<file path="config.mk">
export PLATFORM = ihp-sg13g2
export DESIGN_NAME = lenet_sched_flat
export DESIGN_NICKNAME = d
export VERILOG_FILES = /design/src/rtl/lenet_sched_if.sv /design/src/rtl/lenet_sched.sv /design/src/flat_wrapper.sv
export SDC_FILE = /design/constraint.sdc
export NUM_CORES = 1
export LEC_CHECK = 0
export ABC_AREA = 0
export BUFFER_PORTS_ARGS = -buffer_cell sg13g2_buf_1
export CORE_ASPECT_RATIO = 0.8
export CORE_MARGIN = 30
export CORE_UTILIZATION = 30
export DETAILED_ROUTE_END_ITERATION = 12
export GPL_ROUTABILITY_DRIVEN = 0
export HOLD_SLACK_MARGIN = 0.06
export SLEW_MARGIN = 15
export SYNTH_ARGS = -nofsm -noshare
export SYNTH_HDL_FRONTEND = slang
export SYNTH_SLANG_ARGS = --single-unit
export TNS_END_PERCENT = 50
</file>
<file path="constraint.sdc">
create_clock -name clk24 -period 1.7 [get_ports clk24]
set_clock_uncertainty 0.05 [all_clocks]
set_input_delay 0.17 -clock clk24 [delete_from_list [all_inputs] [get_ports clk24]]
set_output_delay 0.17 -clock clk24 [all_outputs]
set_load 0.01 [all_outputs]
</file>
<file path="src/rtl/lenet_sched_if.sv">
//------------------------------------------------------------------------------
// Module : lenet_sched_if
// Brief  : Control/status bundle between the LeNet sequencer and its neighbours.
// Rev    : 1.0  initial release
//------------------------------------------------------------------------------
`default_nettype none

interface lenet_sched_if;
  logic       btn;
  logic       vga_vsync;
  logic       lenet_done;
  logic       bound_doing;
  logic       lenet_doing;
  logic       frame_freeze;
  logic       lenet_start;
  logic       timeout_err;
  logic [2:0] state_o;

  modport master (
    output btn, vga_vsync, lenet_done,
    input  bound_doing, lenet_doing, frame_freeze, lenet_start, timeout_err, state_o
  );

  modport slave (
    input  btn, vga_vsync, lenet_done,
    output bound_doing, lenet_doing, frame_freeze, lenet_start, timeout_err, state_o
  );
endinterface

`default_nettype wire

</file>
<file path="src/rtl/lenet_sched.sv">
//------------------------------------------------------------------------------
// Module : lenet_sched
// Brief  : Capture -> LeNet -> display sequencer with classifier watchdog.
// Rev    : 1.0  initial release
//------------------------------------------------------------------------------
`default_nettype none

module lenet_sched #(
  parameter logic VSYNC_ACTIVE   = 1'b0,
  parameter int   SHOW_FRAMES    = 120,
  parameter int   TIMEOUT_CYCLES = 24_000_000
) (
  input  wire logic     clk24,
  input  wire logic     rst,
  lenet_sched_if.slave  bus
);

  typedef enum logic [2:0] {
    S_IDLE   = 3'd0,
    S_BOUND  = 3'd1,
    S_WAIT_F = 3'd2,
    S_SETTLE = 3'd3,
    S_START  = 3'd4,
    S_RUN    = 3'd5,
    S_SHOW   = 3'd6
  } state_t;

  localparam int              c_TW    = $clog2(TIMEOUT_CYCLES);
  localparam logic [c_TW-1:0] c_TLAST = c_TW'(TIMEOUT_CYCLES - 1);
  localparam logic [7:0]      c_FLAST = 8'(SHOW_FRAMES - 1);

  state_t          r_state;
  state_t          w_nxt;
  logic            w_tmo;
  logic            r_btn_s1, r_btn_s2, r_btn_s3;
  logic            r_vs, r_vs_d;
  logic [c_TW-1:0] r_tcnt;
  logic [7:0]      r_fcnt;
  logic            r_bound, r_doing, r_freeze, r_start, r_terr;

  wire logic w_btn_pe   = r_btn_s2 & ~r_btn_s3;
  wire logic w_frame_pe = (r_vs == VSYNC_ACTIVE) && (r_vs_d != VSYNC_ACTIVE);

  always_comb begin
    w_nxt = r_state;
    w_tmo = 1'b0;
    case (r_state)
      S_IDLE:   if (w_btn_pe)   w_nxt = S_BOUND;
      S_BOUND:  if (w_btn_pe)   w_nxt = S_WAIT_F;
      S_WAIT_F: if (w_frame_pe) w_nxt = S_SETTLE;
      S_SETTLE: if (w_frame_pe) w_nxt = S_START;
      S_START:                  w_nxt = S_RUN;
      S_RUN: begin
        // a result arriving on the last allowed cycle still counts
        if (bus.lenet_done) begin
          w_nxt = S_SHOW;
        end else if (r_tcnt == c_TLAST) begin
          w_nxt = S_IDLE;
          w_tmo = 1'b1;
        end
      end
      S_SHOW: begin
        if (w_btn_pe)
          w_nxt = S_BOUND;
        else if (w_frame_pe && (r_fcnt == c_FLAST))
          w_nxt = S_IDLE;
      end
      default:                  w_nxt = S_IDLE;
    endcase
  end

  always_ff @(posedge clk24 or posedge rst) begin
    if (rst) begin
      r_state  <= S_IDLE;
      r_btn_s1 <= 1'b0;
      r_btn_s2 <= 1'b0;
      r_btn_s3 <= 1'b0;
      r_vs     <= 1'b0;
      r_vs_d   <= 1'b0;
      r_tcnt   <= '0;
      r_fcnt   <= '0;
      r_bound  <= 1'b0;
      r_doing  <= 1'b0;
      r_freeze <= 1'b0;
      r_start  <= 1'b0;
      r_terr   <= 1'b0;
    end else begin
      r_btn_s1 <= bus.btn;
      r_btn_s2 <= r_btn_s1;
      r_btn_s3 <= r_btn_s2;
      r_vs     <= bus.vga_vsync;
      r_vs_d   <= r_vs;
      r_state  <= w_nxt;

      if (w_nxt == S_RUN && r_state != S_RUN)
        r_tcnt <= '0;
      else if (r_state == S_RUN)
        r_tcnt <= r_tcnt + 1'b1;

      if (w_nxt == S_SHOW && r_state != S_SHOW)
        r_fcnt <= '0;
      else if (r_state == S_SHOW && w_frame_pe)
        r_fcnt <= r_fcnt + 1'b1;

      if (w_tmo)
        r_terr <= 1'b1;
      else if (r_state == S_IDLE && w_btn_pe)
        r_terr <= 1'b0;

      // outputs follow the next state so they switch on the same edge
      r_bound  <= (w_nxt == S_BOUND)  || (w_nxt == S_WAIT_F) || (w_nxt == S_SETTLE) ||
                  (w_nxt == S_START)  || (w_nxt == S_RUN);
      r_freeze <= (w_nxt == S_SETTLE) || (w_nxt == S_START)  || (w_nxt == S_RUN);
      r_start  <= (w_nxt == S_START);
      r_doing  <= (w_nxt == S_SHOW);
    end
  end

  assign bus.bound_doing  = r_bound;
  assign bus.lenet_doing  = r_doing;
  assign bus.frame_freeze = r_freeze;
  assign bus.lenet_start  = r_start;
  assign bus.timeout_err  = r_terr;
  assign bus.state_o      = r_state;

endmodule

`default_nettype wire

</file>
<file path="src/flat_wrapper.sv">
// flat-port wrapper written by rule: the top's interface ports become plain ports
module lenet_sched_flat 
#(
  parameter logic VSYNC_ACTIVE   = 1'b0,
  parameter int   SHOW_FRAMES    = 120,
  parameter int   TIMEOUT_CYCLES = 24_000_000
)
  (clk24, rst, bus_btn, bus_vga_vsync, bus_lenet_done, bus_bound_doing, bus_lenet_doing, bus_frame_freeze, bus_lenet_start, bus_timeout_err, bus_state_o);
  lenet_sched_if bus_i ();
  input  wire logic clk24;
  input  wire logic rst;
  input wire logic [$bits(bus_i.btn)-1:0] bus_btn;
  input wire logic [$bits(bus_i.vga_vsync)-1:0] bus_vga_vsync;
  input wire logic [$bits(bus_i.lenet_done)-1:0] bus_lenet_done;
  output wire logic [$bits(bus_i.bound_doing)-1:0] bus_bound_doing;
  output wire logic [$bits(bus_i.lenet_doing)-1:0] bus_lenet_doing;
  output wire logic [$bits(bus_i.frame_freeze)-1:0] bus_frame_freeze;
  output wire logic [$bits(bus_i.lenet_start)-1:0] bus_lenet_start;
  output wire logic [$bits(bus_i.timeout_err)-1:0] bus_timeout_err;
  output wire logic [$bits(bus_i.state_o)-1:0] bus_state_o;
  assign bus_i.btn = bus_btn;
  assign bus_i.vga_vsync = bus_vga_vsync;
  assign bus_i.lenet_done = bus_lenet_done;
  assign bus_bound_doing = bus_i.bound_doing;
  assign bus_lenet_doing = bus_i.lenet_doing;
  assign bus_frame_freeze = bus_i.frame_freeze;
  assign bus_lenet_start = bus_i.lenet_start;
  assign bus_timeout_err = bus_i.timeout_err;
  assign bus_state_o = bus_i.state_o;
  lenet_sched #(.VSYNC_ACTIVE(VSYNC_ACTIVE), .SHOW_FRAMES(SHOW_FRAMES), .TIMEOUT_CYCLES(TIMEOUT_CYCLES)) u_core (.clk24(clk24), .rst(rst), .bus(bus_i));
endmodule
</file>
**Word level (Yosys, flattened, before mapping)**

Index checks and enable logic that the tools add are counted.

- Add/sub/neg operators: 2
- Eq/ne operators: 16
- Multiplexer cells: 18
- Bitwise gates (word level): 3
- Reductions and logical operators: 16

Operators by type and width:

| kind | number |
|---|---|
| two-way mux 25 bit | 2 |
| adder 25 x 1 -> 25 bit, second input constant | 1 |
| equality test 25 bit, second input constant | 1 |
| two-way mux 3 bit | 8 |
| one-hot mux 3 bit (7 select lines) | 1 |
| equality test 3 bit, second input constant | 6 |
| two-way mux 8 bit | 2 |
| equality test 3 x 2 -> 1 bit, second input constant | 4 |
| adder 8 x 1 -> 8 bit, second input constant | 1 |
| equality test 8 x 7 -> 1 bit, second input constant | 1 |
| equality test 3 x 1 -> 1 bit, second input constant | 2 |
| logical AND 1 bit | 6 |
| logical OR 1 bit | 6 |
| != test 3 bit, second input constant | 2 |
| nonzero test 2 bit | 3 |
| two-way mux 1 bit | 5 |
| logical NOT 3 bit | 1 |
| NOT 1 bit | 2 |
| AND 1 bit | 1 |

- Flip-flop bits (word level): 46
- Bits of input ports: 5
- Output and inout bits: 8
- Word-level logic and storage cells: 68

**Longest topological paths before layout**

Gate-level depths: netlist (run 1).

- Depth after elaboration: 11
- Depth in mapped cells: 7
- Mapped depth without buffers: 5

**Worst setup path before layout (run 1)**

No wires, ideal clock.

- Path type: flip-flop to flip-flop
- From: register u_core.r_tcnt[10]
- To: register u_core.r_tcnt[22]
- Library setup time: 0.119 ns
- Data arrival time: 1.191 ns
- Required time: 1.531 ns
- Setup slack: 0.340 ns
- Stages on the path, launching flop included: 6
- Buffers on the path: 0
- Clock period less this slack: 1.360 ns
- Cell sequence: dfrbpq_1 > nand4_1 > nor4_2 > nand4_1 > mux2_1 > a21o_1

- Word-level cells in the longest chain between the ends: 7
- Elaborated cells on any way between the ends: 10
- Those cells by class: add/sub (1); eq/ne (2); mux (5); reduce/logical (2)

Ends and longest elaborated chain:

| item | RTL line | text |
|---|---|---|
| start, declared | lenet_sched.sv:37 | `logic [c_TW-1:0] r_tcnt;` |
| start signal, assigned | lenet_sched.sv:98 | `r_tcnt <= r_tcnt + 1'b1;` |
| equality test 25 bit | lenet_sched.sv:57 | `end else if (r_tcnt == c_TLAST) begin` |
| two-way mux 3 bit | lenet_sched.sv:57 |  |
| two-way mux 3 bit | lenet_sched.sv:55 | `if (bus.lenet_done) begin` |
| one-hot mux 3 bit (7 select lines) | lenet_sched.sv:47 | `case (r_state)` |
| equality test 3 bit | lenet_sched.sv:95 | `if (w_nxt == S_RUN && r_state != S_RUN)` |
| logical AND 1 bit | lenet_sched.sv:95 |  |
| two-way mux 25 bit or nonzero test 2 bit (tied branches) | -- |  |

Several ways; a longest one is shown, not always the timed one. The select of a mux whose other input is x is not followed.
A chain may end at the register's enable or synchronous reset.

**Final worst setup path (run 1)**

- From: register u_core.r_tcnt[10]
- To: register u_core.r_tcnt[19]

The elaborated chain is that of the path after synthesis.

==> run summary, run 1 <==
run status -> completed
WP data required -> 1.77 ns
port bufs -> 12
CTS Buf Count -> 9
Die W -> 197.1 um
# IOs -> 13
YS warnings -> 1
clock buffer depth -> 2
XOR/XNOR share of the synthesized area -> 2.575%
maxcap violations -> 0
Yosys reg bits -> 46
Metal4 Wirelength -> 152 um
CTS resizes -> 0
sequential area share after synthesis -> 49.96%
number of vias in the routed layout -> 2,067
Reg2Reg Depth -> 5
DP Worst Slack -> 0.2811 ns
DRC errors left -> 0
Finished Cell Area -> 4932 um^2
htree depth -> 3
post-synth top area share -> 49.96%
largest family of logic cells by synthesized area -> simple AND/OR/NAND/NOR gates
Yosys cell types -> 30
WL Metal3 -> 3.680 mm
share of layout cells above drive strength 1 -> 3.927%
Hold-fix buffers, CTS -> 2
shortest period the worst path allows -> 1.443 ns
Setup WS post-layout -> 0.2572 ns
Vias/cell -> 6.245
hpwl dp -> 6.002 mm
Clock Latency Late Sink -> 0.23 ns
Avg Inst Size Synth -> 15.94 um^2
drt wl/cell -> 23.51 um
initial DRC count -> 84
Syn Std Cell Area -> 4511 um^2
Worst EP arrival -> 1.51 ns
Slew Viols, Final -> 0
post-synthesis compound-gate area fraction -> 9.568%
clock slew seen by the registers of the worst setup and hold paths -> 0.05 ns
DIE HEIGHT -> 169.7 um
Worst setup EP type -> flop
RSZ-0062 raised after global routing -> false
multiplexer share of the synthesized area -> 3.661%
CP Launch Type -> flop
clock sink count -> 46
largest net degree at the start of global routing -> 9
final setup fails -> 0
pins over their fanout limit -> 0
Core Util, Final -> 34.06%
Routed WL -> 7.782 mm
Fmax -> 693.1 MHz
cell taking the most area after synthesis -> dfrbpq_1
setup TNS -> 0 ns
Core ar. -> 14,480 um^2
# Post-CTS Setup Buffers -> 0
fin nets -> 336
synthesized netlist net count -> 288
first-pass GRT wire length -> 12.89 mm
clk root buf -> buf_4
measured slew at the worst slew-check pin -> 0.3641 ns
Fin. Hold Viols -> 0
total gr overflow -> 0
Overall Global Routing Usage -> 3.251%
Min-Delay Path Class -> reg2reg
GRT Max-Usage Layer -> Metal2
pwr/cell area -> 573.8 nW/um^2
Starting Density -> 31.15%
Total Power -> 2.830 mW
dpl cell area -> 4757 um^2
Pleak -> 609.0 nW
P&R area growth vs syn -> 9.332%
Hold Path Depth -> 0
Metal4 usage -> 0%
Simple-Gate Fraction of Synth Area -> 29.13%
# Taps -> 0
CP Max Fanout -> 8
antenna violations before repair -> 0
ANT nets after route -> 0
drt pass-1 iters -> 4
n_diodes -> 0
cell count after synthesis -> 283
area of the die -> 33,440 um^2
Synth area leaders -> dfrbpq_1 (50%), nand3_1 (6.0%), nor2_1 (4.3%), nand2_1 (4.0%), o21ai_1 (3.6%)
FILL cells -> 963
GRT Metal2 Usage -> 7.528%
Peak VDD IR -> 0.02285 V
WL Metal2 -> 3.950 mm
Metal3 Usage GRT -> 5.669%
Cell Rows -> 28
CTS tree -> built
slew margin rel. -> 85.48%
Setup CP Type -> reg2reg
number of global-route vias before repair -> 2,184
Final Cycle Share -> 84.87%
-- per-layer routing --
layer / vias up / part of all wire [%]
Metal5: - / 0
Metal4: 0 / 2.0
Metal1: 1128 / -
Metal3: 33 / 47
Metal2: 906 / 51
-- synth_stat cells --
| cell type | instances |
|---|---|
| a21o_1 | 7 |
| a21oi_1 | 7 |
| a221oi_1 | 2 |
| a22oi_1 | 8 |
| and2_1 | 4 |
| and3_1 | 1 |
| and4_1 | 4 |
| buf_1 | 8 |
| buf_2 | 4 |
| dfrbpq_1 | 46 |
| inv_1 | 25 |
| mux2_1 | 8 |
| mux2_2 | 1 |
| nand2_1 | 25 |
| nand2b_1 | 5 |
| nand3_1 | 30 |
| nand3b_1 | 3 |
| nand4_1 | 13 |
| nor2_1 | 27 |
| nor2b_1 | 3 |
| nor3_1 | 11 |
| nor3_2 | 1 |
| nor4_1 | 3 |
| nor4_2 | 2 |
| o21ai_1 | 18 |
| or2_1 | 3 |
| or3_1 | 1 |
| or4_1 | 5 |
| xnor2_1 | 4 |
| xor2_1 | 4 |
-- state kept, by name (all words and copies together), names as in the netlist --
signal / count
u_core.bus.frame_freeze: 1
u_core.r_tcnt: 25
u_core.bus.lenet_start: 1
u_core.bus.state_o: 3
u_core.r_btn_s3: 1
u_core.r_vs_d: 1
u_core.r_btn_s1: 1
u_core.bus.timeout_err: 1
u_core.bus.lenet_doing: 1
u_core.r_vs: 1
u_core.r_btn_s2: 1
u_core.bus.bound_doing: 1
u_core.r_fcnt: 8
-- worst max-delay path: stages (launching register included) --
cell	delay (ns)
dfrbpq_1	0.25
nand4_1	0.19
nor4_2	0.35
nand4_1	0.22
a21o_1	0.15
a21o_1	0.11
-- through the flow --
step / hold WS (ns) / cells
6_report: 0.1448 / 331
5_1_grt: 0.1509 / 331
4_1_cts: 0.1478 / 331
3_5_place_dp: 0.1356 / 318
3_3_place_gp: 0.1419 / 318
2_1_floorplan: 0.1336 / 283
-- layout by cell type (no fill, tap or decap) --
cell type	synthesis	layout
a21o_1	7	7
a21oi_1	7	7
a221oi_1	2	2
a22oi_1	8	8
and2_1	4	4
and3_1	1	1
and4_1	4	4
buf_1	8	47
buf_4	0	9
dfrbpq_1	46	46
dlygate4sd3_1	0	2
inv_1	25	27
mux2_1	8	8
mux2_2	1	1
nand2_1	25	25
nand2b_1	5	5
nand3_1	30	30
nand3b_1	3	3
nand4_1	13	13
nor2_1	27	27
nor2b_1	3	3
nor3_1	11	11
nor3_2	1	1
nor4_1	3	3
nor4_2	2	2
o21ai_1	18	18
or2_1	3	3
or3_1	1	1
or4_1	5	5
xnor2_1	4	4
xor2_1	4	4
-- kinds of logic after synthesis --
family	after synthesis
AO/OA/AOI/OAI	42
XOR/XNOR	8
buffers and inverters	37
flip-flops	46
multiplexers	9
AND/OR/NAND/NOR	141
-- power by group --
part	total (mW)	switching, mW	internal, mW
Clock	0.433	0.235	0.198
Sequential	1.76	0.0740	1.69
Combinational	0.633	0.411	0.222
-- path summary, 6_finish.rpt --
check / startpoint / end / slack [ns]
min in group asynchronous: rst / u_core.r_tcnt[8]$_DFFE_PP0P_ / 0.25
hold reg to reg: u_core.r_btn_s1$_DFF_PP0_ / u_core.r_btn_s2$_DFF_PP0_ / 0.14
setup reg to reg: u_core.r_tcnt[10]$_DFFE_PP0P_ / u_core.r_tcnt[19]$_DFFE_PP0P_ / 0.26
setup / recovery: u_core.r_tcnt[10]$_DFFE_PP0P_ / u_core.r_tcnt[19]$_DFFE_PP0P_ / 0.26
hold / removal: u_core.r_btn_s1$_DFF_PP0_ / u_core.r_btn_s2$_DFF_PP0_ / 0.14
max in group asynchronous: rst / u_core.bus.timeout_err$_DFFE_PP0P_ / 1.05
-- area by class of cell --
type | count | area [um^2] | share of cell area, %
sequential | 46 | 2253 | 45.70
multi-input combinational | 200 | 2027 | 41.10
timing repair buffer | 49 | 373.8 | 7.579
inverter | 25 | 136.1 | 2.759
clock buffer | 9 | 130.6 | 2.649
clock inverter | 2 | 10.89 | 0.2208
No activity file was read; power rests on OpenSTA's default activity.
==> run 2, diff against run 1 <==
--- a/config.mk
+++ b/config.mk
@@ -5,7 +5,7 @@
 export SDC_FILE = /design/constraint.sdc
 export NUM_CORES = 1
 export LEC_CHECK = 0
-export ABC_AREA = 0
+export ABC_AREA = 1
 export BUFFER_PORTS_ARGS = -buffer_cell sg13g2_buf_1
 export CORE_ASPECT_RATIO = 0.8
 export CORE_MARGIN = 30
==> constraint.sdc (replaced) <==
create_clock -name clk24 -period 1.5 [get_ports clk24]
set_clock_uncertainty 0.05 [all_clocks]
set_input_delay 0.15 -clock clk24 [delete_from_list [all_inputs] [get_ports clk24]]
set_output_delay 0.15 -clock clk24 [all_outputs]
set_load 0.01 [all_outputs]
==> run 2 against run 1 <==
Against the previous run: total power up 11%; non-clock buffer count shrank 1; synthesized area decreased by 9.7%; wire length decreased by 11%; final area fell by 5.7%; worst hold slack lost 0.019 ns; sequential power rose by 16%; synthesized cell count shrank 4.9%; combinational power down 14%; critical path depth grew 6; sequential cell count unchanged; critical path type unchanged; highest routed layer unchanged.
==> run summary, run 2 <==
area of the multi-input gates -> 1564 um^2
DRC errors left -> 0
Starting Density -> 30.78%
Setup CP Type -> reg2reg
Synth area leaders -> dfrbpq_1 (55%), nand2_1 (6.8%), inv_1 (6.4%), nor2_1 (5.0%), nand3_1 (4.5%)
Reg2Reg Capture Point -> u_core.r_tcnt[24]$_DFFE_PP0P_
Final Cycle Share -> 99.17%
Metal4 Wirelength -> 231 um
Fmax -> 672.3 MHz
most instantiated cells after synthesis -> inv_1 (48), dfrbpq_1 (46), nand2_1 (38)
FF/Latch Area -> 2257 um^2
maxcap violations -> 0
CP Cell Sequence -> nand2_2 -> nor3_2 -> nand4_1 -> nor3_2 -> nand4_1 -> nor3_2 -> buf_1 -> nand4_1 -> buf_1 -> nor2_1 -> nor2_1
switching share of power -> 22.44%
final setup fails -> 0
CTS Buf Count -> 9
clock slew seen by the registers of the worst setup and hold paths -> 0.05 ns
Peak VDD IR -> 0.005960 V
drt pass-1 iters -> 4
CP Max Fanout -> 3
measured slew at the worst slew-check pin -> 0.2549 ns
shortest period the worst path allows -> 1.488 ns
FILL cells -> 874
post-synth top area share -> 55.35%
WL Metal2 -> 3.316 mm
slew margin rel. -> 89.83%
Avg Inst Size Synth -> 15.14 um^2
commonest cells after routing, fill and taps aside -> inv_1 (48), buf_1 (48), dfrbpq_1 (44)
Syn Std Cell Area -> 4072 um^2
Yosys cell types -> 25
max reg flops -> 25
Core Util, Final -> 35.17%
number of global-route vias before repair -> 1,952
Core ar. -> 13,230 um^2
cell taking the most area after synthesis -> dfrbpq_1
Worst setup EP type -> flop
Flop pwr share -> 65.4%
# IOs -> 13
Critical-path top delay cell -> dfrbpq_2
WL Metal3 -> 3.342 mm
r2r setup slk -> 0.01 ns
YS warnings -> 1
WP data required -> 1.57 ns
Worst EP arrival -> 1.56 ns
Worst setup startpoint -> u_core.r_tcnt[1]$_DFFE_PP0P_
top_reg_cell synth -> dfrbpq_1
n_diodes -> 0
number of vias in the routed layout -> 1,944
P&R area growth vs syn -> 14.26%
pwr/cell area -> 672.4 nW/um^2
synthesized netlist net count -> 274
slowest stage delay, CP -> 0.20 ns
Logic pwr share -> 17.4%
drt wl/cell -> 20.88 um
Slew Viols, Final -> 0
Clock Latency Late Sink -> 0.23 ns
# Taps -> 0
Min-Delay Path Class -> in2async
Die W -> 190.3 um
area of the die -> 31,240 um^2
total gr overflow -> 0
Internal -> 2.426 mW
pins over their fanout limit -> 0
clk root buf -> buf_4
NetSw -> 0.7018 mW
antenna violations before repair -> 0
ANT nets after route -> 0
Total Power -> 3.128 mW
most frequent cell after synthesis -> inv_1
Clk network pwr share -> 17.1%
first-pass GRT wire length -> 10.95 mm
Routed WL -> 6.889 mm
r2r startpoint -> u_core.r_tcnt[1]$_DFFE_PP0P_
clock buffer depth -> 2
Fin. Hold Viols -> 0
Reg2Reg Depth -> 11
cell count after synthesis -> 269
Yosys reg bits -> 46
port bufs -> 12
most flop-heavy register -> u_core.r_tcnt
RSZ-0062 raised after global routing -> true
DIE HEIGHT -> 164.2 um
Vias/cell -> 5.891
sequential area share after synthesis -> 55.35%
htree depth -> 3
initial DRC count -> 83
crit path capture -> u_core.r_tcnt[24]$_DFFE_PP0P_
hpwl dp -> 5.243 mm
Overall Global Routing Usage -> 3.016%
share of layout cells above drive strength 1 -> 9.091%
Min Hold Slack -> 0.1255 ns
fin nets -> 330
CP Launch Type -> flop
top layer in use -> Metal4
Cell Rows -> 27
clock sink count -> 46
CTS tree -> built
run status -> completed
Pleak -> 549.1 nW
largest net degree at the start of global routing -> 9
run 2: cell types whose count changed after synthesis, sizes merged, moves of 4 or more:
cell / previous run / this run
inv: 25 / 49
nor3: 12 / 17
mux2: 9 / 0
a21o: 7 / 0
buf: 12 / 3
a21oi: 7 / 11
or4: 5 / 0
nand3: 30 / 20
nand2: 25 / 40
a22oi: 8 / 1
run 2: worst max-delay path, delay by kind of cell (launching register included):
family / cells / cell delay, ns
flops: 1 / 0.20
buf+inv: 2 / 0.21
simple gates: 9 / 0.92
run 2: timing repair:
item                                    4_1_cts  5_1_grt
hold buffers                                  2        0
setup buffers                                 0        7
endpoints found under the setup margin        4       21
pin swaps                                     0        1
hold endpoints to repair                      2        0
gates resized for setup                       1        9
run 2: how the worst min path moves through the flow:
| stage | from | to | slack, ns | cells past startpoint |
|---|---|---|---|---|
| floorplan | bus_btn | u_core.r_btn_s1$_DFF_PP0_ | 0.13 | 0 |
| global placement | u_core.r_btn_s1$_DFF_PP0_ | u_core.r_btn_s2$_DFF_PP0_ | 0.13 | 0 |
| detailed placement | u_core.r_btn_s1$_DFF_PP0_ | u_core.r_btn_s2$_DFF_PP0_ | 0.14 | 0 |
| CTS | rst | u_core.r_btn_s1$_DFF_PP0_ | 0.12 | 2 |
| global route | rst | u_core.r_vs$_DFF_PP0_ | 0.12 | 2 |
| finish | rst | u_core.r_vs$_DFF_PP0_ | 0.13 | 2 |
run 2: area by class of cell:
| type | instances | share of cell area [%] |
|---|---|---|
| flip-flops and latches | 46 | 48.52 |
| clock buffers | 14 | 3.588 |
| inverters | 49 | 5.928 |
| repair buffers | 48 | 8.112 |
| clock inverters | 2 | 0.2340 |
| multi-input cells | 171 | 33.62 |
run 2: layer usage:
| layer | vias up | global-route usage, % |
|---|---|---|
| Metal5 | - | 0 |
| Metal4 | 0 | 0 |
| Metal3 | 37 | 5.274 |
| Metal2 | 870 | 6.976 |
| Metal1 | 1037 | - |
run 2: logic make-up after synthesis:
logic type                share of synthesized area [%]
and+or+nand+nor                                   29.63
AOI/OAI and AO/OA                                 7.174
buffers and inverters                             7.130
xor gates and xnor gates                         0.7130
DFF                                               55.35
run 2: power groups by stage:
| stage | registers (mW) | clock network [mW] | logic (mW) |
|---|---|---|---|
| 2_1_floorplan | 2.07 | 0 | 0.323 |
| 3_3_place_gp | 2.06 | 0 | 0.515 |
| 3_5_place_dp | 2.07 | 0 | 0.524 |
| 4_1_cts | 2.05 | 0.553 | 0.526 |
| 5_1_grt | 2.06 | 0.590 | 0.618 |
| 6_report | 2.05 | 0.536 | 0.546 |
run 2: metrics by stage:
| step | setup TNS [ns] | setup slack [ns] | area (um^2) | std cells |
|---|---|---|---|---|
| 2_1_floorplan | -0.7029 | -0.1105 | 4082 | 269 |
| 3_3_place_gp | 0 | 0.04014 | 4347 | 305 |
| 3_5_place_dp | 0 | 0.006682 | 4347 | 305 |
| 4_1_cts | -0.01344 | -0.006716 | 4563 | 323 |
| 5_1_grt | -1.279 | -0.1517 | 4652 | 330 |
| 6_report | 0 | 0.01250 | 4652 | 330 |
==> run 3, diff against run 2 <==
--- a/config.mk
+++ b/config.mk
@@ -13,6 +13,7 @@
 export DETAILED_ROUTE_END_ITERATION = 12
 export GPL_ROUTABILITY_DRIVEN = 0
 export HOLD_SLACK_MARGIN = 0.06
+export REMOVE_ABC_BUFFERS = 1
 export SLEW_MARGIN = 15
 export SYNTH_ARGS = -nofsm -noshare
 export SYNTH_HDL_FRONTEND = slang
==> run 3 against run 2 <==
Against the previous run: sequential share of layout area grew 0.63 points; die area unchanged; core utilization is 0.45 points lower; cell count decreased by 1.2%; via count decreased by 1.9%; non-clock buffer count up 1; clock-buffer cell count decreased by 5; worst hold slack improved by 0.0010 ns; first-iteration DRC count decreased by 27%; largest cell class unchanged; global-route usage barely moved.
==> run summary, run 3 (synthesized netlist as in run 2, its figures left out) <==
Die W -> 190.3 um
CP Cell Sequence -> nand2_2 -> nor3_2 -> nand4_1 -> nor3_2 -> nand4_1 -> nor3_2 -> buf_2 -> nand2_2 -> nor3_1 -> nor2_1 -> a21oi_1
antenna violations before repair -> 0
min-delay src -> bus_lenet_done
number of vias in the routed layout -> 1,907
number of global-route vias before repair -> 1,864
Hold Path Depth -> 4
Pleak -> 554.5 nW
Reg2Reg Capture Point -> u_core.r_tcnt[19]$_DFFE_PP0P_
pins over their fanout limit -> 0
Top delay family on crit path -> simple AND/OR/NAND/NOR gates
Peak VDD IR -> 0.004998 V
maxcap violations -> 0
Min Hold Slack -> 0.1265 ns
Routed WL -> 6.616 mm
Fmax -> 677.7 MHz
# IOs -> 13
hpwl dp -> 5.155 mm
FILL cells -> 862
Overall Global Routing Usage -> 2.984%
ANT nets after route -> 0
clock slew seen by the registers of the worst setup and hold paths -> 0.04 ns
drt pass-1 iters -> 4
share of layout cells above drive strength 1 -> 8.589%
initial DRC count -> 61
total gr overflow -> 0
placed cell count -> 305
CTS tree -> built
DIE HEIGHT -> 164.2 um
Slew Viols, Final -> 0
fin nets -> 331
Fin. Hold Viols -> 0
Starting Density -> 30.78%
Clock Latency Late Sink -> 0.23 ns
final setup fails -> 0
measured slew at the worst slew-check pin -> 0.2636 ns
# Taps -> 0
slew margin rel. -> 89.49%
clock sink count -> 46
most flop-heavy register -> u_core.r_tcnt
pwr/cell area -> 671.7 nW/um^2
commonest cells after routing, fill and taps aside -> inv_1 (48), dfrbpq_1 (44), buf_1 (43)
largest net degree at the start of global routing -> 9
run status -> completed
DRC errors left -> 0
Hold Path Sink -> u_core.bus.state_o[0]$_DFF_PP0_
Core Util, Final -> 34.72%
WP data required -> 1.56 ns
Worst setup EP type -> flop
RSZ-0062 raised after global routing -> true
CTS Buf Count -> 9
Reg2Reg Depth -> 11
r2r startpoint -> u_core.r_tcnt[0]$_DFFE_PP0P_
first-pass GRT wire length -> 10.61 mm
Core ar. -> 13,230 um^2
htree depth -> 3
Critical-path top delay cell -> dfrbpq_1
most used cell, CP -> nor3_2
clock buffer depth -> 2
FF/Latch Area -> 2257 um^2
Cell Rows -> 27
n_diodes -> 0
Final Cycle Share -> 98.38%
CP bufs+invs -> 1
shortest period the worst path allows -> 1.476 ns
drt wl/cell -> 20.29 um
port bufs -> 12
clk root buf -> buf_4
area of the multi-input gates -> 1540 um^2
area of the die -> 31,240 um^2
r2r setup slk -> 0.02 ns
final cell count without fillers -> 326
max reg flops -> 25
slowest stage delay, CP -> 0.19 ns
P&R area growth vs syn -> 12.79%
Min-Delay Path Class -> in2reg
Vias/cell -> 5.850
Worst EP arrival -> 1.54 ns
Setup CP Type -> reg2reg
most common cell after layout, fill and taps aside -> inv_1
CP Launch Type -> flop
CP Max Fanout -> 4
setup TNS -> 0 ns
==> run 3: cell types whose count changed in the layout (fill, tap and decap cells not counted), sizes merged <==
| cell | previous run | this run |
|---|---|---|
| buf | 60 | 56 |
==> run 3: worst max path at each step <==
stage	slack, ns	end	from	depth (start not counted)
floorplan	-0.49	u_core.r_tcnt[19]$_DFFE_PP0P_	u_core.bus.state_o[2]$_DFF_PP0_	8
global placement	0.02	u_core.r_tcnt[19]$_DFFE_PP0P_	u_core.r_tcnt[1]$_DFFE_PP0P_	11
detailed placement	0.006	u_core.r_tcnt[21]$_DFFE_PP0P_	u_core.r_tcnt[1]$_DFFE_PP0P_	10
CTS	0.01	u_core.r_tcnt[19]$_DFFE_PP0P_	u_core.r_tcnt[1]$_DFFE_PP0P_	11
global route	-0.12	u_core.r_tcnt[19]$_DFFE_PP0P_	u_core.r_tcnt[0]$_DFFE_PP0P_	11
finish	0.02	u_core.r_tcnt[19]$_DFFE_PP0P_	u_core.r_tcnt[0]$_DFFE_PP0P_	11
==> run 3: worst register-to-register path, stage delays in order, from the launching register on <==
cell	delay [ns]
dfrbpq_1	0.19
nand2_2	0.07
nor3_2	0.09
nand4_1	0.15
nor3_2	0.11
nand4_1	0.16
nor3_2	0.13
buf_2	0.13
nand2_2	0.07
nor3_1	0.09
nor2_1	0.05
a21oi_1	0.06
==> run 3: timing repair <==
action,CTS,global route
hold buffers,2,0
endpoints found under the hold margin,2,0
resized for setup,2,7
setup buffers,0,8
setup endpoints to repair,2,21
pin swaps,0,1
==> run 3: metrics by stage <==
stage               setup WS [ns]  total power, mW  cell area [um^2]
floorplan                 -0.4909            2.381              4050
global placement          0.02243            2.574              4336
detailed placement       0.006292            2.582              4336
CTS                       0.01448            3.080              4514
global route              -0.1185            3.227              4592
finish                    0.02432            3.085              4592
==> run 3: area by class of cell <==
class,count,area share [%]
inverters,49,5.927
clock inverters,2,0.2371
multi-input cells,171,33.54
flip-flops and latches,46,49.15
clock buffers,9,2.845
repair buffers,49,8.297
==> run 3: layer usage <==
layer   global-route usage (%)  wire length (um)  part of all wire [%]  vias to the layer above
Metal4                       0               112                   1.7                        3
Metal3                   5.362              3137                    47                       23
Metal5                       0                48                  0.73                        -
Metal1                       -                 -                     -                     1036
Metal2                   6.715              3318                    50                      845
==> run 3: power breakdown <==
| part | internal (mW) | switching (mW) |
|---|---|---|
| sequential | 1.95 | 0.0973 |
| clock | 0.225 | 0.271 |
| combinational | 0.208 | 0.329 |
